This run uses the IHP SG13G2 PDK with a modified .lib file. The gates' delay, capacitance and power values were changed, so the results differ from those of the original IHP SG13G2. The other PDK files (.lef, .gds, wire RC) are unchanged.

## config.mk

```make
export PLATFORM = ihp-sg13g2
export DESIGN_NAME = issue_select_flat
export DESIGN_NICKNAME = d
export VERILOG_FILES = /design/src/rtl/core_pkg.sv /design/src/rtl/issue_select_if.sv /design/src/rtl/issue_select_age_matrix.sv /design/src/rtl/issue_select.sv /design/src/flat_wrapper.sv
export SDC_FILE = /design/constraint.sdc
export NUM_CORES = 1
export LEC_CHECK = 0
export BUFFER_PORTS_ARGS = -buffer_cell sg13g2_buf_2
export CAP_MARGIN = 10
export CORE_MARGIN = 20
export CORE_UTILIZATION = 30
export DETAILED_ROUTE_END_ITERATION = 8
export LIB_FILES = /design/modified/sg13g2_stdcell_typ_1p20V_25C.lib
export SETUP_SLACK_MARGIN = 0.15
export SYNTH_ARGS = -nofsm -noshare
export SYNTH_HDL_FRONTEND = slang
export SYNTH_SLANG_ARGS = --single-unit
```

## constraint.sdc

```tcl
create_clock -name clk -period 1.9 [get_ports clk]
set_input_delay 0.38 -clock clk [delete_from_list [all_inputs] [get_ports clk]]
set_output_delay 0.38 -clock clk [all_outputs]
set_load 0.01 [all_outputs]
```

## src/rtl/core_pkg.sv

```systemverilog
// Shared core constants: default reservation-station depth and perf-counter width.
package core_pkg;
  localparam int NUM_RS_ENTRIES_DEF = 8;
  localparam int PERF_CNT_W         = 32;
endpackage

```

## src/rtl/issue_select_if.sv

```systemverilog
// Dispatch/issue bundle between the reservation station control and issue_select.
interface issue_select_if
  import core_pkg::*;
#(
  parameter int N = NUM_RS_ENTRIES_DEF
);
  localparam int IDXW = $clog2(N);
  localparam int CNTW = $clog2(N + 1);

  logic                  flush;
  logic                  alloc_valid;
  logic [IDXW-1:0]       alloc_idx;
  logic [N-1:0]          ready_vector;
  logic                  fu_ready;
  logic [N-1:0]          select_lines;
  logic                  select_valid;
  logic [CNTW-1:0]       occupancy;
  logic                  rs_full;
  logic                  alloc_err;
  logic [PERF_CNT_W-1:0] issue_count;
  logic [PERF_CNT_W-1:0] stall_count;

  modport master (
    output flush, alloc_valid, alloc_idx, ready_vector, fu_ready,
    input  select_lines, select_valid, occupancy, rs_full, alloc_err,
           issue_count, stall_count
  );

  modport slave (
    input  flush, alloc_valid, alloc_idx, ready_vector, fu_ready,
    output select_lines, select_valid, occupancy, rs_full, alloc_err,
           issue_count, stall_count
  );
endinterface

```

## src/rtl/issue_select_age_matrix.sv

```systemverilog
// Age matrix (age[i][j] = 1 means entry i is older than entry j) and oldest-ready selection.
module age_matrix
  import core_pkg::*;
#(
  parameter int N = NUM_RS_ENTRIES_DEF
) (
  input  logic                 clk,
  input  logic                 rst,
  input  logic                 alloc_en,
  input  logic [$clog2(N)-1:0] alloc_idx,
  input  logic [N-1:0]         keep,
  input  logic [N-1:0]         req,
  output logic [N-1:0]         winner
);
  logic [N-1:0] age [N];
  logic [N-1:0] cand;
  logic [N-1:0] pick;

  // NOTE: the matrix is a storage array but still gets a full reset, because
  // stale ordering bits must not survive a core reset.
  always_ff @(posedge clk) begin
    if (rst) begin
      for (int i = 0; i < N; i++) age[i] <= '0;
    end else if (alloc_en) begin
      for (int i = 0; i < N; i++) begin
        if (i == int'(alloc_idx))
          age[i] <= '0;
        else if (keep[i])
          age[i][alloc_idx] <= 1'b1;
      end
    end
  end

  // NOTE: every always_comb output is defaulted first so no path infers a latch.
  always_comb begin
    cand = '0;
    for (int i = 0; i < N; i++) begin
      cand[i] = req[i];
      for (int j = 0; j < N; j++) begin
        if (j != i && req[j] && !age[i][j]) cand[i] = 1'b0;
      end
    end
    // An empty candidate set cannot happen with a consistent matrix; fall back
    // to the requests so the lowest index still wins.
    pick   = (cand != '0) ? cand : req;
    winner = pick & (~pick + N'(1));
  end
endmodule

```

## src/rtl/issue_select.sv

```systemverilog
// Oldest-ready issue select for one FU. Optional perf counters under ISSUE_SELECT_PERF_EN.
module issue_select
  import core_pkg::*;
#(
  parameter int NUM_RS_ENTRIES = NUM_RS_ENTRIES_DEF
) (
  input logic         clk,
  input logic         rst,
  issue_select_if.slave bus
);
  localparam int N    = NUM_RS_ENTRIES;
  localparam int CNTW = $clog2(N + 1);

  logic [N-1:0]    valid;
  logic [N-1:0]    valid_n;
  logic [N-1:0]    req;
  logic [N-1:0]    winner;
  logic [N-1:0]    issued;
  logic [N-1:0]    keep;
  logic [N-1:0]    alloc_vec;
  logic [CNTW-1:0] occ_n;
  logic            fire;
  logic            alloc_hit;
  logic            alloc_ok;

  assign req    = valid & bus.ready_vector;
  assign fire   = bus.fu_ready && (req != '0);
  assign issued = fire ? winner : '0;
  assign keep   = valid & ~issued;

  // An out-of-range index is treated like a collision so it never allocates.
  assign alloc_hit = (int'(bus.alloc_idx) < N) ? valid[bus.alloc_idx] : 1'b1;
  assign alloc_ok  = bus.alloc_valid && !alloc_hit;

  always_comb begin
    alloc_vec = '0;
    if (alloc_ok) alloc_vec[bus.alloc_idx] = 1'b1;
    valid_n = keep | alloc_vec;
    occ_n   = '0;
    for (int i = 0; i < N; i++) occ_n = occ_n + CNTW'(valid_n[i]);
  end

  age_matrix #(.N(N)) u_age (
    .clk       (clk),
    .rst       (rst),
    .alloc_en  (alloc_ok && !bus.flush),
    .alloc_idx (bus.alloc_idx),
    .keep      (keep),
    .req       (req),
    .winner    (winner)
  );

  // NOTE: state uses non-blocking assignments so every flop samples pre-edge values.
  always_ff @(posedge clk) begin
    if (rst) begin
      valid            <= '0;
      bus.select_lines <= '0;
      bus.select_valid <= 1'b0;
      bus.occupancy    <= '0;
      bus.alloc_err    <= 1'b0;
    end else if (bus.flush) begin
      valid            <= '0;
      bus.select_lines <= '0;
      bus.select_valid <= 1'b0;
      bus.occupancy    <= '0;
    end else begin
      valid            <= valid_n;
      bus.select_lines <= issued;
      bus.select_valid <= fire;
      bus.occupancy    <= occ_n;
      if (bus.alloc_valid && alloc_hit) bus.alloc_err <= 1'b1;
    end
  end

  assign bus.rs_full = (bus.occupancy == CNTW'(N));

`ifdef ISSUE_SELECT_PERF_EN
  logic [PERF_CNT_W-1:0] issue_cnt;
  logic [PERF_CNT_W-1:0] stall_cnt;

  always_ff @(posedge clk) begin
    if (rst) begin
      issue_cnt <= '0;
      stall_cnt <= '0;
    end else begin
      if (fire && !bus.flush)             issue_cnt <= issue_cnt + 1'b1;
      if (req != '0 && !bus.fu_ready)     stall_cnt <= stall_cnt + 1'b1;
    end
  end

  assign bus.issue_count = issue_cnt;
  assign bus.stall_count = stall_cnt;
`else
  assign bus.issue_count = '0;
  assign bus.stall_count = '0;
`endif
endmodule
```

## src/flat_wrapper.sv

```systemverilog
// flat-port wrapper written by rule: the top's interface ports become plain ports
module issue_select_flat import core_pkg::*;
#(
  parameter int NUM_RS_ENTRIES = NUM_RS_ENTRIES_DEF
)
  (clk, rst, bus_flush, bus_alloc_valid, bus_alloc_idx, bus_ready_vector, bus_fu_ready, bus_select_lines, bus_select_valid, bus_occupancy, bus_rs_full, bus_alloc_err, bus_issue_count, bus_stall_count);
  issue_select_if bus_i ();
  input logic clk;
  input logic rst;
  input wire logic [$bits(bus_i.flush)-1:0] bus_flush;
  input wire logic [$bits(bus_i.alloc_valid)-1:0] bus_alloc_valid;
  input wire logic [$bits(bus_i.alloc_idx)-1:0] bus_alloc_idx;
  input wire logic [$bits(bus_i.ready_vector)-1:0] bus_ready_vector;
  input wire logic [$bits(bus_i.fu_ready)-1:0] bus_fu_ready;
  output wire logic [$bits(bus_i.select_lines)-1:0] bus_select_lines;
  output wire logic [$bits(bus_i.select_valid)-1:0] bus_select_valid;
  output wire logic [$bits(bus_i.occupancy)-1:0] bus_occupancy;
  output wire logic [$bits(bus_i.rs_full)-1:0] bus_rs_full;
  output wire logic [$bits(bus_i.alloc_err)-1:0] bus_alloc_err;
  output wire logic [$bits(bus_i.issue_count)-1:0] bus_issue_count;
  output wire logic [$bits(bus_i.stall_count)-1:0] bus_stall_count;
  assign bus_i.flush = bus_flush;
  assign bus_i.alloc_valid = bus_alloc_valid;
  assign bus_i.alloc_idx = bus_alloc_idx;
  assign bus_i.ready_vector = bus_ready_vector;
  assign bus_i.fu_ready = bus_fu_ready;
  assign bus_select_lines = bus_i.select_lines;
  assign bus_select_valid = bus_i.select_valid;
  assign bus_occupancy = bus_i.occupancy;
  assign bus_rs_full = bus_i.rs_full;
  assign bus_alloc_err = bus_i.alloc_err;
  assign bus_issue_count = bus_i.issue_count;
  assign bus_stall_count = bus_i.stall_count;
  issue_select #(.NUM_RS_ENTRIES(NUM_RS_ENTRIES)) u_core (.clk(clk), .rst(rst), .bus(bus_i));
endmodule
```

## ihp-sg13g2_excerpts/config.mk

```make
# Some lines of ihp-sg13g2/config.mk
# A value set with ?= is a default, which the design's own settings replace.
export DONT_USE_CELLS += \
sg13g2_lgcp_1 \
sg13g2_sighold \
sg13g2_slgcp_1 \
sg13g2_dfrbp_2
export IO_PLACER_V ?= Metal2
export IO_PLACER_H ?= Metal3
export MIN_ROUTING_LAYER    ?= Metal2
export MAX_ROUTING_LAYER    ?= Metal5
```

## ihp-sg13g2_excerpts/tech.lef

```lef
# Some lines of ihp-sg13g2/lef/sg13g2_tech.lef
LAYER Metal1
  TYPE ROUTING ;
  DIRECTION HORIZONTAL ;
  PITCH 0.42 ;
  WIDTH 0.16 ;
END Metal1
LAYER Metal2
  TYPE ROUTING ;
  DIRECTION VERTICAL ;
  PITCH 0.48 ;
  WIDTH 0.20 ;
END Metal2
LAYER Metal3
  TYPE ROUTING ;
  DIRECTION HORIZONTAL ;
  PITCH 0.42 ;
  WIDTH 0.20 ;
END Metal3
LAYER Metal4
  TYPE ROUTING ;
  DIRECTION VERTICAL ;
  PITCH 0.48 ;
  WIDTH 0.20 ;
END Metal4
LAYER Metal5
  TYPE ROUTING ;
  DIRECTION HORIZONTAL ;
  PITCH 0.42 ;
  WIDTH 0.20 ;
END Metal5
# Some lines of ihp-sg13g2/lef/sg13g2_stdcell.lef
SITE CoreSite
  CLASS CORE ;
  SIZE 0.48 BY 3.78 ;
END CoreSite
```

## ihp-sg13g2_excerpts/setRC.tcl

```tcl
# Some lines of ihp-sg13g2/setRC.tcl
# Resistance in kohm and capacitance in pF, per um of wire. Final timing uses extracted values instead.
set_layer_rc -layer Metal2 -resistance 2.53519E-03 -capacitance 1.69121E-04
set_layer_rc -layer Metal3 -resistance 1.54329E-03 -capacitance 1.82832E-04
set_layer_rc -layer Metal4 -resistance 6.31424E-04 -capacitance 1.66454E-04
set_layer_rc -layer Metal5 -resistance 6.84051E-04 -capacitance 8.57431E-05
set_wire_rc -signal -resistance 2.07259E-03 -capacitance 1.73072E-04
set_wire_rc -clock -resistance 2.48603E-03 -capacitance 1.44812E-04
```

## ihp-sg13g2_excerpts/modified/cells.lib

```liberty
/* modified .lib: these are not the original PDK's values */
/* An excerpt, not the whole library; the values are the modified ones that the flow read. It holds,
   for a selection of cell families, the type with the most total area after synthesis of the first
   run. Some cells of the worst setup path after synthesis of the first run are included. Some of
   that path's arcs have their delay table, with only the index points near the path's slews and
   loads. Of an arc's conditions, only those that set its delay on the path are kept. Further tables
   are examples, with their first few index points only. Other cells, attributes and tables are
   omitted. */
/* /design/modified/sg13g2_stdcell_typ_1p20V_25C.lib (modified) */
library (sg13g2_stdcell_typ_1p20V_25C) {
  delay_model : table_lookup;
  capacitive_load_unit (1,pf);
  leakage_power_unit : "1pW";
  time_unit : "1ns";
  voltage_unit : "1V";
  input_threshold_pct_fall : 50;
  input_threshold_pct_rise : 50;
  nom_voltage : 1.2;
  output_threshold_pct_fall : 50;
  output_threshold_pct_rise : 50;
  slew_lower_threshold_pct_fall : 20;
  slew_lower_threshold_pct_rise : 20;
  slew_upper_threshold_pct_fall : 80;
  slew_upper_threshold_pct_rise : 80;
  power_lut_template (POWER_7x7ds1) {
    variable_1 : input_transition_time;
    variable_2 : total_output_net_capacitance;
  }
  lu_table_template (TIMING_DELAY_7x7ds1) {
    variable_1 : input_net_transition;
    variable_2 : total_output_net_capacitance;
  }
  power_lut_template (passive_POWER_7x1ds1) {
    variable_1 : input_transition_time;
  }
  cell (sg13g2_a221oi_1) {
    area : 14.5152;
    pin (Y) {
      direction : "output";
      function : "!((A1*A2)+(B1*B2)+C1)";
      timing () {
        related_pin : "B1";
        timing_sense : negative_unate;
        timing_type : combinational;
        when : "(A1 * !A2 * B2 * !C1)";
        cell_rise (TIMING_DELAY_7x7ds1) {
          index_1 ("0.0186, 0.0966");
          index_2 ("0.001, 0.0234, 0.039");
          values ( \
            "0.0906638, 0.28142, 0.412098", \
            "0.116, 0.309652, 0.440897" \
          );
        }
      }
    }
    pin (A1) {
      direction : "input";
      capacitance : 0.00302588;
    }
    pin (A2) {
      direction : "input";
      capacitance : 0.00306252;
    }
    pin (B1) {
      direction : "input";
      capacitance : 0.00298302;
    }
    pin (B2) {
      direction : "input";
      capacitance : 0.003081;
    }
    pin (C1) {
      direction : "input";
      capacitance : 0.00291302;
    }
  }
  cell (sg13g2_a22oi_1) {
    area : 10.8486;
    cell_leakage_power : 88.8736;
    pin (Y) {
      direction : "output";
      function : "!((A1*A2)+(B1*B2))";
    }
    pin (A1) {
      direction : "input";
      capacitance : 0.00316568;
    }
    pin (A2) {
      direction : "input";
      capacitance : 0.0031576;
    }
    pin (B1) {
      direction : "input";
      capacitance : 0.00309863;
    }
    pin (B2) {
      direction : "input";
      capacitance : 0.0030757;
    }
  }
  cell (sg13g2_and4_1) {
    area : 14.5152;
    cell_leakage_power : 106.336;
    pin (X) {
      direction : "output";
      function : "(A*B*C*D)";
      timing () {
        related_pin : "A";
        timing_sense : positive_unate;
        timing_type : combinational;
        cell_fall (TIMING_DELAY_7x7ds1) {
          index_1 ("0.0186, 0.0966");
          index_2 ("0.001, 0.0234, 0.039");
          values ( \
            "0.047659, 0.0904005, 0.116528", \
            "0.0744628, 0.118178, 0.144422" \
          );
        }
      }
    }
    pin (A) {
      direction : "input";
      capacitance : 0.00165884;
    }
    pin (B) {
      direction : "input";
      capacitance : 0.00174705;
    }
    pin (C) {
      direction : "input";
      capacitance : 0.00174383;
    }
    pin (D) {
      direction : "input";
      capacitance : 0.0017494;
    }
  }
  cell (sg13g2_buf_1) {
    area : 7.2576;
    cell_leakage_power : 62.8807;
    pin (X) {
      direction : "output";
      function : "A";
      internal_power () {
        related_pin : "A";
        rise_power (POWER_7x7ds1) {
          index_1 ("0.0186, 0.0966");
          index_2 ("0.001, 0.0234");
          values ( \
            "0.00657158, 0.00704308", \
            "0.00625951, 0.00664598" \
          );
        }
      }
    }
    pin (A) {
      direction : "input";
      capacitance : 0.00187861;
    }
  }
  cell (sg13g2_buf_2) {
    area : 9.072;
    pin (X) {
      direction : "output";
      function : "A";
      timing () {
        related_pin : "A";
        timing_sense : positive_unate;
        timing_type : combinational;
        cell_rise (TIMING_DELAY_7x7ds1) {
          index_1 ("0.0186, 0.0966");
          index_2 ("0.001, 0.0468");
          values ( \
            "0.0555076, 0.12494", \
            "0.0925733, 0.163076" \
          );
        }
      }
    }
    pin (A) {
      direction : "input";
      capacitance : 0.00217399;
    }
  }
  cell (sg13g2_dfrbpq_1) {
    area : 48.9888;
    cell_leakage_power : 413.518;
    pin (Q) {
      direction : "output";
      function : "IQ";
      timing () {
        related_pin : "CLK";
        timing_sense : non_unate;
        timing_type : rising_edge;
        cell_rise (TIMING_DELAY_7x7ds1) {
          index_1 ("0.0186, 0.0966, 0.174");
          index_2 ("0.001, 0.0234");
          values ( \
            "0.132865, 0.188323", \
            "0.164801, 0.220747", \
            "0.186619, 0.242462" \
          );
        }
      }
    }
    pin (CLK) {
      direction : "input";
      capacitance : 0.00249271;
      internal_power () {
        rise_power (passive_POWER_7x1ds1) {
          index_1 ("0.0186, 0.0966, 0.174");
          values ( \
            "0.019111, 0.0184427, 0.0184883" \
          );
        }
      }
    }
    pin (D) {
      direction : "input";
      capacitance : 0.00127766;
    }
    pin (RESET_B) {
      direction : "input";
      capacitance : 0.00457799;
    }
    ff (IQ,IQN) {
      clear : "RESET_B'";
      clocked_on : "CLK";
      next_state : "D";
    }
  }
  cell (sg13g2_inv_1) {
    area : 5.4432;
    cell_leakage_power : 35.9118;
    pin (Y) {
      direction : "output";
      function : "!(A)";
      timing () {
        related_pin : "A";
        timing_sense : negative_unate;
        timing_type : combinational;
        cell_rise (TIMING_DELAY_7x7ds1) {
          index_1 ("0.0186, 0.0966");
          index_2 ("0.001, 0.0234");
          values ( \
            "0.0154235, 0.0636727", \
            "0.0298751, 0.0955342" \
          );
        }
      }
    }
    pin (A) {
      direction : "input";
      capacitance : 0.0025807;
    }
  }
  cell (sg13g2_mux4_1) {
    area : 38.1024;
    cell_leakage_power : 292.934;
    pin (X) {
      direction : "output";
      function : "(A0*(!S0*!S1))+(A1*(S0*!S1))+(A2*(!S0*S1))+(A3*(S0*S1))";
      timing () {
        related_pin : "A0";
        timing_sense : positive_unate;
        timing_type : combinational;
        cell_rise (TIMING_DELAY_7x7ds1) {
          index_1 ("0.0186, 0.0966, 0.174");
          index_2 ("0.001, 0.0234, 0.039");
          values ( \
            "0.0866206, 0.13682, 0.165149", \
            "0.107381, 0.157666, 0.186006", \
            "0.124742, 0.175624, 0.203977" \
          );
        }
      }
    }
    pin (A0) {
      direction : "input";
      capacitance : 0.00242069;
    }
    pin (A1) {
      direction : "input";
      capacitance : 0.00240097;
    }
    pin (A2) {
      direction : "input";
      capacitance : 0.00241951;
    }
    pin (A3) {
      direction : "input";
      capacitance : 0.00247324;
    }
    pin (S0) {
      direction : "input";
      capacitance : 0.00717644;
    }
    pin (S1) {
      direction : "input";
      capacitance : 0.0043657;
    }
  }
  cell (sg13g2_nand2b_1) {
    area : 9.072;
    pin (Y) {
      direction : "output";
      function : "!(!A_N*B)";
      timing () {
        related_pin : "A_N";
        timing_sense : positive_unate;
        timing_type : combinational;
        cell_fall (TIMING_DELAY_7x7ds1) {
          index_1 ("0.0186, 0.0966");
          index_2 ("0.001, 0.0234");
          values ( \
            "0.0375902, 0.0952116", \
            "0.0569149, 0.114892" \
          );
        }
      }
    }
    pin (A_N) {
      direction : "input";
      capacitance : 0.00228702;
    }
    pin (B) {
      direction : "input";
      capacitance : 0.00308588;
    }
  }
  cell (sg13g2_nand3b_1) {
    area : 12.7008;
    cell_leakage_power : 146.631;
    pin (Y) {
      direction : "output";
      function : "!(!A_N*B*C)";
      internal_power () {
        related_pin : "C";
        rise_power (POWER_7x7ds1) {
          index_1 ("0.0186, 0.0966, 0.174");
          index_2 ("0.001, 0.0234");
          values ( \
            "0.00316147, 0.00318348", \
            "0.00289719, 0.00304923", \
            "0.00298221, 0.00297297" \
          );
        }
      }
    }
    pin (A_N) {
      direction : "input";
      capacitance : 0.00226701;
    }
    pin (B) {
      direction : "input";
      capacitance : 0.00303255;
    }
    pin (C) {
      direction : "input";
      capacitance : 0.00304964;
    }
  }
  cell (sg13g2_nor2_1) {
    area : 7.2576;
    cell_leakage_power : 63.0219;
    pin (Y) {
      direction : "output";
      function : "!(A+B)";
      timing () {
        related_pin : "A";
        timing_sense : negative_unate;
        timing_type : combinational;
        cell_rise (TIMING_DELAY_7x7ds1) {
          index_1 ("0.0186, 0.0966");
          index_2 ("0.001, 0.0234");
          values ( \
            "0.029783, 0.122771", \
            "0.0465835, 0.144868" \
          );
        }
      }
    }
    pin (A) {
      direction : "input";
      capacitance : 0.00228051;
    }
    pin (B) {
      direction : "input";
      capacitance : 0.00218929;
    }
  }
  cell (sg13g2_o21ai_1) {
    area : 9.072;
    cell_leakage_power : 79.7832;
    pin (Y) {
      direction : "output";
      function : "!((A1+A2)*B1)";
      timing () {
        related_pin : "A1";
        timing_sense : negative_unate;
        timing_type : combinational;
        cell_rise (TIMING_DELAY_7x7ds1) {
          index_1 ("0.0186, 0.0966, 0.174");
          index_2 ("0.001, 0.0234, 0.039");
          values ( \
            "0.0534732, 0.178902, 0.264787", \
            "0.0762786, 0.204826, 0.290938", \
            "0.0911072, 0.227012, 0.313439" \
          );
        }
      }
    }
    pin (A1) {
      direction : "input";
      capacitance : 0.00269724;
    }
    pin (A2) {
      direction : "input";
      capacitance : 0.00267248;
    }
    pin (B1) {
      direction : "input";
      capacitance : 0.0025677;
    }
  }
  cell (sg13g2_or2_1) {
    area : 9.072;
    cell_leakage_power : 93.0649;
    pin (X) {
      direction : "output";
      function : "(A+B)";
      timing () {
        related_pin : "A";
        timing_sense : positive_unate;
        timing_type : combinational;
        cell_rise (TIMING_DELAY_7x7ds1) {
          index_1 ("0.0186, 0.0966");
          index_2 ("0.001, 0.0234, 0.039");
          values ( \
            "0.0603124, 0.130905, 0.177378", \
            "0.100078, 0.17123, 0.21776" \
          );
        }
      }
    }
    pin (A) {
      direction : "input";
      capacitance : 0.00172812;
    }
    pin (B) {
      direction : "input";
      capacitance : 0.00160798;
    }
  }
  cell (sg13g2_tiehi) {
    area : 7.2576;
    cell_leakage_power : 44.1302;
    pin (L_HI) {
      direction : "output";
      function : "1";
    }
  }
  cell (sg13g2_xnor2_1) {
    area : 14.5152;
    cell_leakage_power : 208.401;
    pin (Y) {
      direction : "output";
      function : "!(A^B)";
      timing () {
        related_pin : "A";
        timing_sense : non_unate;
        timing_type : combinational;
        cell_rise (TIMING_DELAY_7x7ds1) {
          index_1 ("0.0186, 0.0966, 0.174");
          index_2 ("0.001, 0.0234");
          values ( \
            "0.0500444, 0.171502", \
            "0.0753828, 0.201096", \
            "0.0911234, 0.226658" \
          );
        }
      }
    }
    pin (A) {
      direction : "input";
      capacitance : 0.00562179;
    }
    pin (B) {
      direction : "input";
      capacitance : 0.00508831;
    }
  }
}
```

# results with the modified .lib
## Cells and area after synthesis of the first run, for the excerpt's cell types

Cells by type:

| cell type | number | total area (µm²) |
|---|---|---|
| dfrbpq_1 | 78 | 3821.1 |
| nand3b_1 | 56 | 711.2 |
| buf_1 | 87 | 631.4 |
| o21ai_1 | 51 | 462.7 |
| nor2_1 | 45 | 326.6 |
| a22oi_1 | 23 | 249.5 |
| and4_1 | 17 | 246.8 |
| a221oi_1 | 9 | 130.6 |
| xnor2_1 | 7 | 101.6 |
| buf_2 | 9 | 81.6 |
| mux4_1 | 2 | 76.2 |
| nand2b_1 | 8 | 72.6 |
| inv_1 | 12 | 65.3 |
| or2_1 | 3 | 27.2 |
| tiehi | 1 | 7.3 |
| types not in the excerpt (22) | 212 | 2291.6 |
| total | 620 | 9303.4 |

## Worst setup path after synthesis of the first run, arc by arc

Ideal clock, no wire load.

- Kind: input to register
- Arrival at the input port: 0.3800 ns

Arcs:

| cell type | arc | transitions | input slew (ns) | load capacitance (pF) | cell delay (ns) |
|---|---|---|---|---|---|
| buf_16 | A->X | fall->fall | 0.0000 | 0.0222 | 0.0575 |
| and2_2 | B->X | fall->fall | 0.0194 | 0.0070 | 0.0625 |
| buf_8 | A->X | fall->fall | 0.0203 | 0.0098 | 0.0663 |
| and4_1 | A->X | fall->fall | 0.0193 | 0.0070 | 0.0593 |
| buf_8 | A->X | fall->fall | 0.0270 | 0.0090 | 0.0692 |
| a22oi_1 | B1->Y | fall->rise | 0.0192 | 0.0032 | 0.0668 |
| buf_4 | A->X | rise->rise | 0.0639 | 0.0184 | 0.1084 |
| and4_1 | B->X | rise->rise | 0.0370 | 0.0032 | 0.1070 |
| buf_4 | A->X | rise->rise | 0.0298 | 0.0188 | 0.0905 |
| a22oi_1 | B1->Y | rise->fall | 0.0361 | 0.0098 | 0.0787 |
| nand2b_1 | A_N->Y | fall->fall | 0.0776 | 0.0068 | 0.0673 |
| a221oi_1 | B1->Y | fall->rise | 0.0384 | 0.0022 | 0.1074 |
| buf_2 | A->X | rise->rise | 0.0930 | 0.0158 | 0.1137 |
| a21o_1 | A1->X | rise->rise | 0.0459 | 0.0032 | 0.0951 |
| a21oi_1 | A2->Y | rise->fall | 0.0280 | 0.0028 | 0.0522 |
| a21o_1 | A2->X | fall->fall | 0.0460 | 0.0110 | 0.1333 |
| and3_1 | B->X | fall->fall | 0.0482 | 0.0030 | 0.0636 |
| a221oi_1 | A2->Y | fall->rise | 0.0181 | 0.0013 | 0.1148 |

- Data arrival time: 1.8937 ns
- Data required time: 1.7842 ns
- Path slack: -0.1094 ns

# results with the modified .lib
==> metrics.txt, run 1 <==
Hold-fix buffers, CTS 0; min-delay src u_core.u_age.age[0][7]; Bufs on Longest Clock Path 2; wl on Metal2 11400 microns; DR pass1 iterations 5; Setup crit start kind input port; Reg2Reg Depth 17; synthesized-area fraction occupied by and/or/nand/nor cells 30.0%; dpl hpwl 19000 microns; status finished with violations; upper clock frequency limit 0.513 GHz; top cells by count, synth buf_1, dfrbpq_1, nand2_1, nand3b_1, o21ai_1; routed length on Metal3 10800 microns; Overall Global Routing Usage 6.57%; Port Buf Inserts 30; distinct cell type count after synthesis 37; IO Count 95; RD Place Congestion 0.548; ANT nets after route 0; most frequent cell after synthesis buf_1; CTS tree built; Residual DRC 0; final instance area 0.0116 sq mm; fin util 38.8%; Num CTS Buffers 17; Core Region 0.0299 sq mm; placed cells 820; post-synthesis mux area share 1.01%; fin crit share 103%; DIE WIDTH 216 microns; placed cell area 0.0104 sq mm; family with the most delay on the worst path compound AO/OA/AOI/OAI gates; largest family of logic cells by synthesized area simple AND/OR/NAND/NOR gates; Critical Path Most Common Cell buf_2; FILL cells 1911; RSZ-0062 raised after global routing yes; diodes inserted 0; Worst Setup End Kind flop; drt initial violations 287; Setup Skew 0.00714 ns; Leak Pwr 0.900 uW; warnings from Yosys 1; routed wire length 23600 microns; share of layout cells above drive strength 1 13.1%; mean post-synth cell area 15.0 sq um; Gate Count Post-Synth 620; num rows 45; worst r2r src u_core.valid[1]; total gr overflow 0; Worst IR Drop VDD 11.3 mV; Initial Util 31.1%; tapcell count 0; register area share after synthesis 41.1%; CP max stage cell a22oi_1; Clock Tree Root buf_8; Worst EP required 2.06 ns; via/cell ratio 5.70; min Tclk post-route 1.95 ns; failing checks max-fanout violations, negative setup slack; Vias 4944; initial antenna violation count 0; Worst Hold Path EP u_core.u_age.age[0][7]; cells along the critical path buf_2 -> buf_2 -> nand3b_1 -> and4_2 -> a22oi_1 -> buf_1 -> buf_1 -> nand4_1 -> o21ai_1 -> nand3_1 -> a221oi_1 -> buf_2 -> a21o_1 -> a21oi_1 -> a21o_1 -> buf_2 -> and4_1 -> nor3_1; Routed Metal4 length 1390 microns; final non-filler cell total 867; register area 0.00384 sq mm; max-fanout violation count 1; Worst-Skew Late Latency 0.27 ns; PD cells 525 mW/mm^2; top cells by area, synth dfrbpq_1, nand3b_1, buf_1; first-pass GRT wire length 34800 microns; vias in the first global route 4971; max-cap check violation count 0; R2R setup slack -0.04 ns; Pins Over Slew Limit 0; complex-gate fraction of the synthesized area 11.8%; slowest stage delay, CP 0.15 ns; nets 883; Buf/Inv on CP 6; Min Hold Slack 0.218 ns; full die area 0.0467 sq mm; clock slew at reported path FFs 0.03 ns; Slew @ Worst Pin 0.355 ns; Worst Path Max Fanout 5; post-synthesis xor/xnor area fraction 1.09%; CP Launch Point bus_ready_vector[2]; Die Height 216 microns; Final Hold Viols 0; largest net degree at the start of global routing 17; synthesized area 0.00930 sq mm; Area Growth Syn to Fin 24.7%; share of the synthesized area in the top cell type 41.1%; synthesis-stage register bit count 78; final setup fails 6; CP Class input port to flop; Final WS setup -0.0479 ns; WP data arrival 2.11 ns; hold path depth 2; Yosys top cell by area dfrbpq_1; Sink Count 78; ys flop type dfrbpq_1; worst hold path type flop to flop; relative slew slack 85.8%; H-tree Lvls 4; multi-input logic area 0.00413 sq mm; Worst R2R End u_core.bus.occupancy[1]; WL/cell 27.2 microns
==> through the flow <==
| stage | TNS [ns] | total power (uW) | setup slack (ns) |
|---|---|---|---|
| finish | -0.105 | 6090 | -0.0479 |
| global route | -1.19 | 6210 | -0.181 |
| detailed placement | -0.841 | 4160 | -0.257 |
| CTS | 0 | 6090 | 0.00614 |
| floorplan | -0.102 | 4130 | -0.0767 |
| global placement | -0.701 | 4160 | -0.223 |
==> worst reg2reg max path, stage by stage (launching register included) <==
cell,delay (ns)
dfrbpq_2,0.18
buf_1,0.09
nand3b_1,0.08
and4_1,0.09
a22oi_1,0.15
buf_1,0.12
buf_1,0.09
nand4_1,0.07
o21ai_1,0.12
nand3_1,0.07
a221oi_1,0.14
buf_2,0.12
a21o_1,0.11
a21oi_1,0.06
a21o_1,0.15
buf_2,0.09
and4_1,0.05
nor3_1,0.06
==> cell usage in the layout, fill, tap and decap left out, drive strengths merged <==
master | netlist | routed
a221oi | 9 | 9
or3 | 1 | 1
nand3b | 56 | 56
nand2 | 75 | 75
mux2 | 1 | 1
mux4 | 2 | 2
a21oi | 18 | 18
nor3 | 16 | 16
tiehi | 1 | 78
and3 | 6 | 6
a22oi | 23 | 23
tielo | 1 | 64
nand3 | 7 | 7
a21o | 7 | 7
nor4 | 7 | 7
nand2b | 8 | 8
dfrbpq | 78 | 78
nor2b | 10 | 10
or4 | 1 | 1
nor2 | 46 | 46
buf | 122 | 227
and4 | 21 | 21
or2 | 3 | 3
nand4 | 5 | 5
o21ai | 51 | 51
xnor2 | 7 | 7
inv | 12 | 14
and2 | 26 | 26
==> cell type report <==
cell class / count / area share, %
multi-input cells: 406 / 35.5
clock inverters: 2 / 0.0938
clock buffers: 17 / 6.46
repair buffers: 210 / 15.4
inverters: 12 / 0.563
flip-flops and latches: 78 / 33.0
tie cells: 142 / 8.88
==> logic make-up (layout without fill, tap and decap cells) <==
group / after synthesis / count (layout)
other cells: 2 / 142
xor+xnor: 7 / 7
simple gates: 288 / 288
compound gates: 108 / 108
buf+inv: 134 / 241
flops: 78 / 78
mux: 3 / 3
==> layer usage <==
layer	global-route usage [%]	part of all wire (%)	vias up
Metal5	0.0441	0.20	-
Metal4	0.504	5.9	6
Metal3	11.1	46	182
Metal2	15.1	48	2278
Metal1	-	-	2478
==> registers in the layout (all words and copies together), names as in the netlist <==
register / count
u_core.bus.select_valid: 1
u_core.bus.select_lines: 8
u_core.bus.occupancy: 4
u_core.u_age.age: 56
u_core.bus.alloc_err: 1
u_core.valid: 8
==> worst max-delay path by stage <==
stage / slack, ns / cells after the start / end
after CTS: 0.006 / 16 / u_core.bus.occupancy[1]
after floorplan: -0.08 / 18 / u_core.bus.occupancy[2]
after global placement: -0.22 / 16 / u_core.bus.occupancy[2]
after detailed placement: -0.26 / 17 / u_core.bus.occupancy[1]
final: -0.05 / 18 / u_core.bus.occupancy[1]
after global routing: -0.18 / 16 / u_core.bus.occupancy[2]
==> where the power goes <==
part	internal, uW	switching, uW
logic	114	180
clock network	1440	484
registers	3870	3.83
total	5420	668
==> repair_timing <==
| action | in CTS | in global routing |
|---|---|---|
| setup buffers | 8 | 20 |
| gates cloned | 0 | 0 |
| pin swaps | 13 | 21 |
| gates resized for setup | 18 | 23 |
| setup endpoints to repair | 4 | 11 |
(Power assumes the default switching activity.)
==> inputs of run 2 (changes only) <==
- clock period: 1.9 -> 2.5 ns (I/O delays scaled with it)
# results with the modified .lib
==> run 2 against run 1 <==
Cell count shrank 16%. Power is 25% lower. Die area stayed put. Combinational power is 37% lower. Sequential share of layout area increased by 4.0 points. Sequential cell count unchanged. Largest cell class unchanged. Sequential power shrank 24%. Clock power shrank 24%. First-iteration DRC count is 0.35% lower. Global-route usage is 0.28 points lower. The run ends with max-fanout violations unresolved. Clock skew increased by 0.0086 ns.
==> metrics.txt, run 2 (synthesis results as in run 1) <==
Area Growth Syn to Fin 11.0%; Pins Over Slew Limit 0; Core Region 0.0299 sq mm; Worst-Skew Late Latency 0.28 ns; CP Launch Point bus_ready_vector[5]; CP max stage cell a22oi_1; largest net degree at the start of global routing 17; Worst IR Drop VDD 6.51 mV; slowest stage delay, CP 0.26 ns; Residual DRC 0; total gr overflow 0; Worst Setup End Kind flop; share of layout cells above drive strength 1 7.98%; Routed Metal4 length 1430 microns; Setup crit start kind input port; full die area 0.0467 sq mm; Vias 4332; Initial Util 31.1%; DIE WIDTH 216 microns; R2R setup slack 0.31 ns; Setup Skew 0.0158 ns; max-cap check violation count 0; PD cells 444 mW/mm^2; relative slew slack 86.2%; Port Buf Inserts 30; upper clock frequency limit 0.454 GHz; DR pass1 iterations 4; routed wire length 21800 microns; fin util 34.6%; WP data arrival 2.37 ns; Clock Tree Root buf_8; Leak Pwr 0.947 uW; clock slew at reported path FFs 0.03 ns; drt initial violations 286; largest register by flop count u_core.u_age.age; nets 743; Overall Global Routing Usage 6.29%; Sink Count 78; min-delay src u_core.u_age.age[0][5]; CTS tree built; RSZ-0062 raised after global routing no; first-pass GRT wire length 32600 microns; via/cell ratio 5.96; ANT nets after route 0; highest routed layer Metal5; fin crit share 88.2%; IO Count 95; tapcell count 0; Slew @ Worst Pin 0.347 ns; vias in the first global route 4494; Worst Path Max Fanout 8; Num CTS Buffers 17; failing checks max-fanout violations; num rows 45; Bufs on Longest Clock Path 2; min Tclk post-route 2.21 ns; H-tree Lvls 4; TNS Setup 0 ns; max FFs per register 56; worst hold path type flop to flop; commonest non-fill, non-tap cells in the layout dfrbpq_1, tiehi, nand2_1, tielo, nand3b_1; largest registers u_core.u_age.age x56, u_core.bus.select_lines x8, u_core.valid x8; initial antenna violation count 0; Worst EP required 2.66 ns; WL/cell 30.0 microns; status finished with violations; final setup fails 0; diodes inserted 0; family with the most delay on the worst path compound AO/OA/AOI/OAI gates; cells along the critical path buf_2 -> nand3b_1 -> and4_1 -> a22oi_1 -> buf_1 -> nand4_1 -> a221oi_1 -> nor2_2 -> xnor2_1 -> xnor2_1 -> xnor2_1 -> o21ai_1 -> nand4_1 -> a221oi_1; max-fanout violation count 1; RD Place Congestion 0.536; Buf/Inv on CP 2; wl on Metal2 9700 microns; CP Class input port to flop; Hold-fix buffers, CTS 0; worst r2r src u_core.valid[0]; routed length on Metal3 10700 microns; dpl hpwl 17800 microns; Critical Path Most Common Cell xnor2_1; Die Height 216 microns; Final Hold Viols 0
run 2: cell types whose count changed in the layout (fill, tap and decap cells not counted), moves of 3 or more:
cell / previous run / this run
dfrbpq_2: 8 / 0
buf_2: 61 / 32
buf_8: 10 / 1
buf_1: 139 / 38
and4_1: 14 / 17
dfrbpq_1: 70 / 78
and4_2: 7 / 4
run 2: metal layers:
layer   GRT usage, %  vias to the layer above
Metal1             -                     2199
Metal2          14.1                     1966
Metal3          11.2                      165
Metal4         0.205                        2
Metal5       0.00734                        -
run 2: stage by stage:
step	power (uW)	hold slack, ns	instance area [sq um]	worst slack, ns	std cells
after floorplan	3140	0.205	10300	0.371	760
after global placement	3140	0.212	9550	0.0804	706
after detailed placement	3140	0.215	9550	0.0546	706
after CTS	4600	0.221	10300	0.342	725
after global routing	4690	0.232	10300	0.160	727
final	4590	0.219	10300	0.295	727
run 2: power by group:
group	switching, uW	internal (uW)
clock	362	1100
combinational	126	58.8
sequential	4.03	2940
run 2: what timing repair did:
item / 4_1_cts / 5_1_grt
setup endpoints to repair: 0 / 1
setup buffers: 0 / 2
gates resized for setup: 0 / 0
run 2: worst min-delay path, stage by stage, from the launching register on:
cell and delay [ns]:
dfrbpq_1 0.15, nand2_1 0.02, o21ai_1 0.03
run 2: path summary, 6_finish.rpt:
path / end / cells after the start
setup reg to reg: u_core.bus.occupancy[2] / 14
hold / removal: u_core.u_age.age[0][5] / 2
setup / recovery: u_core.bus.occupancy[2] / 14
hold reg to reg: u_core.u_age.age[0][5] / 2
run 2: layout make-up:
class / count / area [sq um]
fill: 1999 / 19600
multi-input combinational: 406 / 4080
sequential: 78 / 3820
tie: 142 / 1030
clock buffer: 17 / 749
timing repair buffer: 70 / 566
inverter: 12 / 65.3
clock inverter: 2 / 10.9
==> inputs of run 3 (changes only) <==
- CORE_UTILIZATION: 30 -> 40
- RECOVER_POWER: unset -> 50
- SYNTH_HIERARCHICAL: unset -> 1
# results with the modified .lib
==> run 3 against run 2 <==
The run still ends with max-fanout violations unresolved. Area after synthesis is 7.5% lower. Cell area is 3.8% lower. Clock skew hardly changed. Combinational power is 15% lower. Sequential cell count stayed put. Non-clock buffer count is 8 lower. Die area is 25% lower. Sequential share of layout area is 1.5 points higher. Maximum frequency is 2.6% lower. Worst hold slack better by 0.011 ns. Core utilization is 13 points higher. Sequential power hardly changed. Critical path type unchanged.
==> metrics.txt, run 3 <==
status finished with violations; failing checks max-fanout violations; Clock Tree Root buf_8; Setup Buffers After CTS 0; TNS Setup 0 ns; full die area 0.0348 sq mm; Residual DRC 0; Yosys top cell by area dfrbpq_1; Sink Count 78; DR pass1 iterations 4; distinct cell type count after synthesis 35; warnings from Yosys 5; Bufs on Longest Clock Path 2; routed wire length 19200 microns; initial antenna violation count 0; nets 726; Die Height 187 microns; max-cap check violation count 0; max-fanout violation count 1; Initial Util 40.9%; worst hold path type flop to flop; fin crit share 90.6%; Num CTS Buffers 17; tapcell count 0; RSZ-0062 raised after global routing no; Core Region 0.0210 sq mm; largest registers u_core/u_age/age x56, u_core/bus.select_lines x8, u_core/valid x8; Routed Metal4 length 1040 microns; Hold-fix buffers, CTS 0; commonest non-fill, non-tap cells in the layout dfrbpq_1, tiehi, tielo, a22oi_1, inv_1; DIE WIDTH 187 microns; num rows 38; final setup fails 0; ys flop type dfrbpq_1; vias in the first global route 4190; Slew @ Worst Pin 0.382 ns; Min Hold Slack 0.230 ns; Gate Count Post-Synth 587; Pins Over Slew Limit 0; relative slew slack 84.8%; Worst Path Max Fanout 5; Setup crit start kind input port; WP data arrival 2.45 ns; synthesis-stage register bit count 78; share of layout cells above drive strength 1 5.35%; Worst Setup End Kind flop; max FFs per register 56; Overall Global Routing Usage 7.43%; Worst EP required 2.68 ns; Port Buf Inserts 30; fin util 47.3%; via/cell ratio 5.81; drt initial violations 233; Area Growth Syn to Fin 15.5%; CTS resizes 0; dpl hpwl 15700 microns; Setup Skew 0.0157 ns; RD Place Congestion 0.558; min Tclk post-route 2.26 ns; mean post-synth cell area 14.7 sq um; wl on Metal2 9580 microns; Vias 4123; routed length on Metal3 8520 microns; IO Count 95; PD cells 458 mW/mm^2; Worst IR Drop VDD 3.98 mV; ANT nets after route 0; register area share after synthesis 44.4%; top cells by area, synth dfrbpq_1, a22oi_1, buf_1; synthesized area 0.00860 sq mm; upper clock frequency limit 0.442 GHz; share of the synthesized area in the top cell type 44.4%; most frequent cell after synthesis dfrbpq_1; clock slew at reported path FFs 0.03 ns; largest net degree at the start of global routing 17; CTS tree built; largest register by flop count u_core/u_age/age; CP Class input port to flop; diodes inserted 0; top cells by count, synth dfrbpq_1, buf_1, a22oi_1, inv_1, nor2b_1; Worst-Skew Late Latency 0.28 ns; WL/cell 27.0 microns; H-tree Lvls 4; Final Hold Viols 0; first-pass GRT wire length 28400 microns; total gr overflow 0; Leak Pwr 0.549 uW
[run 3: logic make-up after synthesis]
logic type,after synthesis,synth area share (%)
AO/OA/AOI/OAI,100,12.2
XOR/XNOR,9,1.52
buffers and inverters,147,13.6
flip-flops,78,44.4
multiplexers,6,1.73
other,3,0.253
AND/OR/NAND/NOR,244,26.2
[run 3: worst paths after layout]
path	slack [ns]	start	cells after the start	end
worst max-delay path	0.24	bus_ready_vector[3]	17	u_core/bus.occupancy[1]
worst min-delay path	0.23	u_core/bus.alloc_err	2	u_core/bus.alloc_err
worst max register to register	0.32	u_core/valid[0]	15	u_core/bus.occupancy[1]
worst min register to register	0.23	u_core/bus.alloc_err	2	u_core/bus.alloc_err
[run 3: layer usage]
| layer | share of wire (%) | vias to the layer above | track usage [%] |
|---|---|---|---|
| Metal5 | 0.052 | - | 0 |
| Metal2 | 50 | 1883 | 18.3 |
| Metal1 | - | 2080 | - |
| Metal3 | 45 | 158 | 11.8 |
| Metal4 | 5.4 | 2 | 0.378 |
[run 3: critical path, cell delays in order]
cell	delay (ns)
buf_1	0.06
and2_1	0.13
buf_1	0.15
nand2b_1	0.04
and4_1	0.08
a22oi_1	0.15
and2_1	0.11
nand4_1	0.08
a221oi_1	0.21
and2_1	0.11
a21oi_1	0.13
nor2_2	0.11
xor2_1	0.15
mux2_1	0.12
nor3_1	0.09
xor2_1	0.12
mux2_1	0.10
[run 3: cell type report]
class / count / area [sq um]
fillers: 1289 / 11100
multi-input cells: 359 / 3580
clock inverters: 2 / 10.9
clock buffers: 17 / 749
tie cells: 142 / 1030
flip-flops and latches: 78 / 3820
repair buffers: 62 / 475
inverters: 50 / 272
[run 3: stage by stage]
step	cells	instance area [sq um]	setup WS [ns]	power (uW)
final	710	9940	0.235	4550
after detailed placement	691	9220	0.0247	3110
after global routing	710	9940	0.158	4640
after CTS	710	9980	0.310	4570
after floorplan	726	9610	0.372	3100
after global placement	691	9220	0.0405	3110
[run 3: power by group]
group / total [uW] / switching [uW] / internal (uW)
combinational: 157 / 102 / 54.9
sequential: 2940 / 2.57 / 2940
clock: 1460 / 359 / 1100
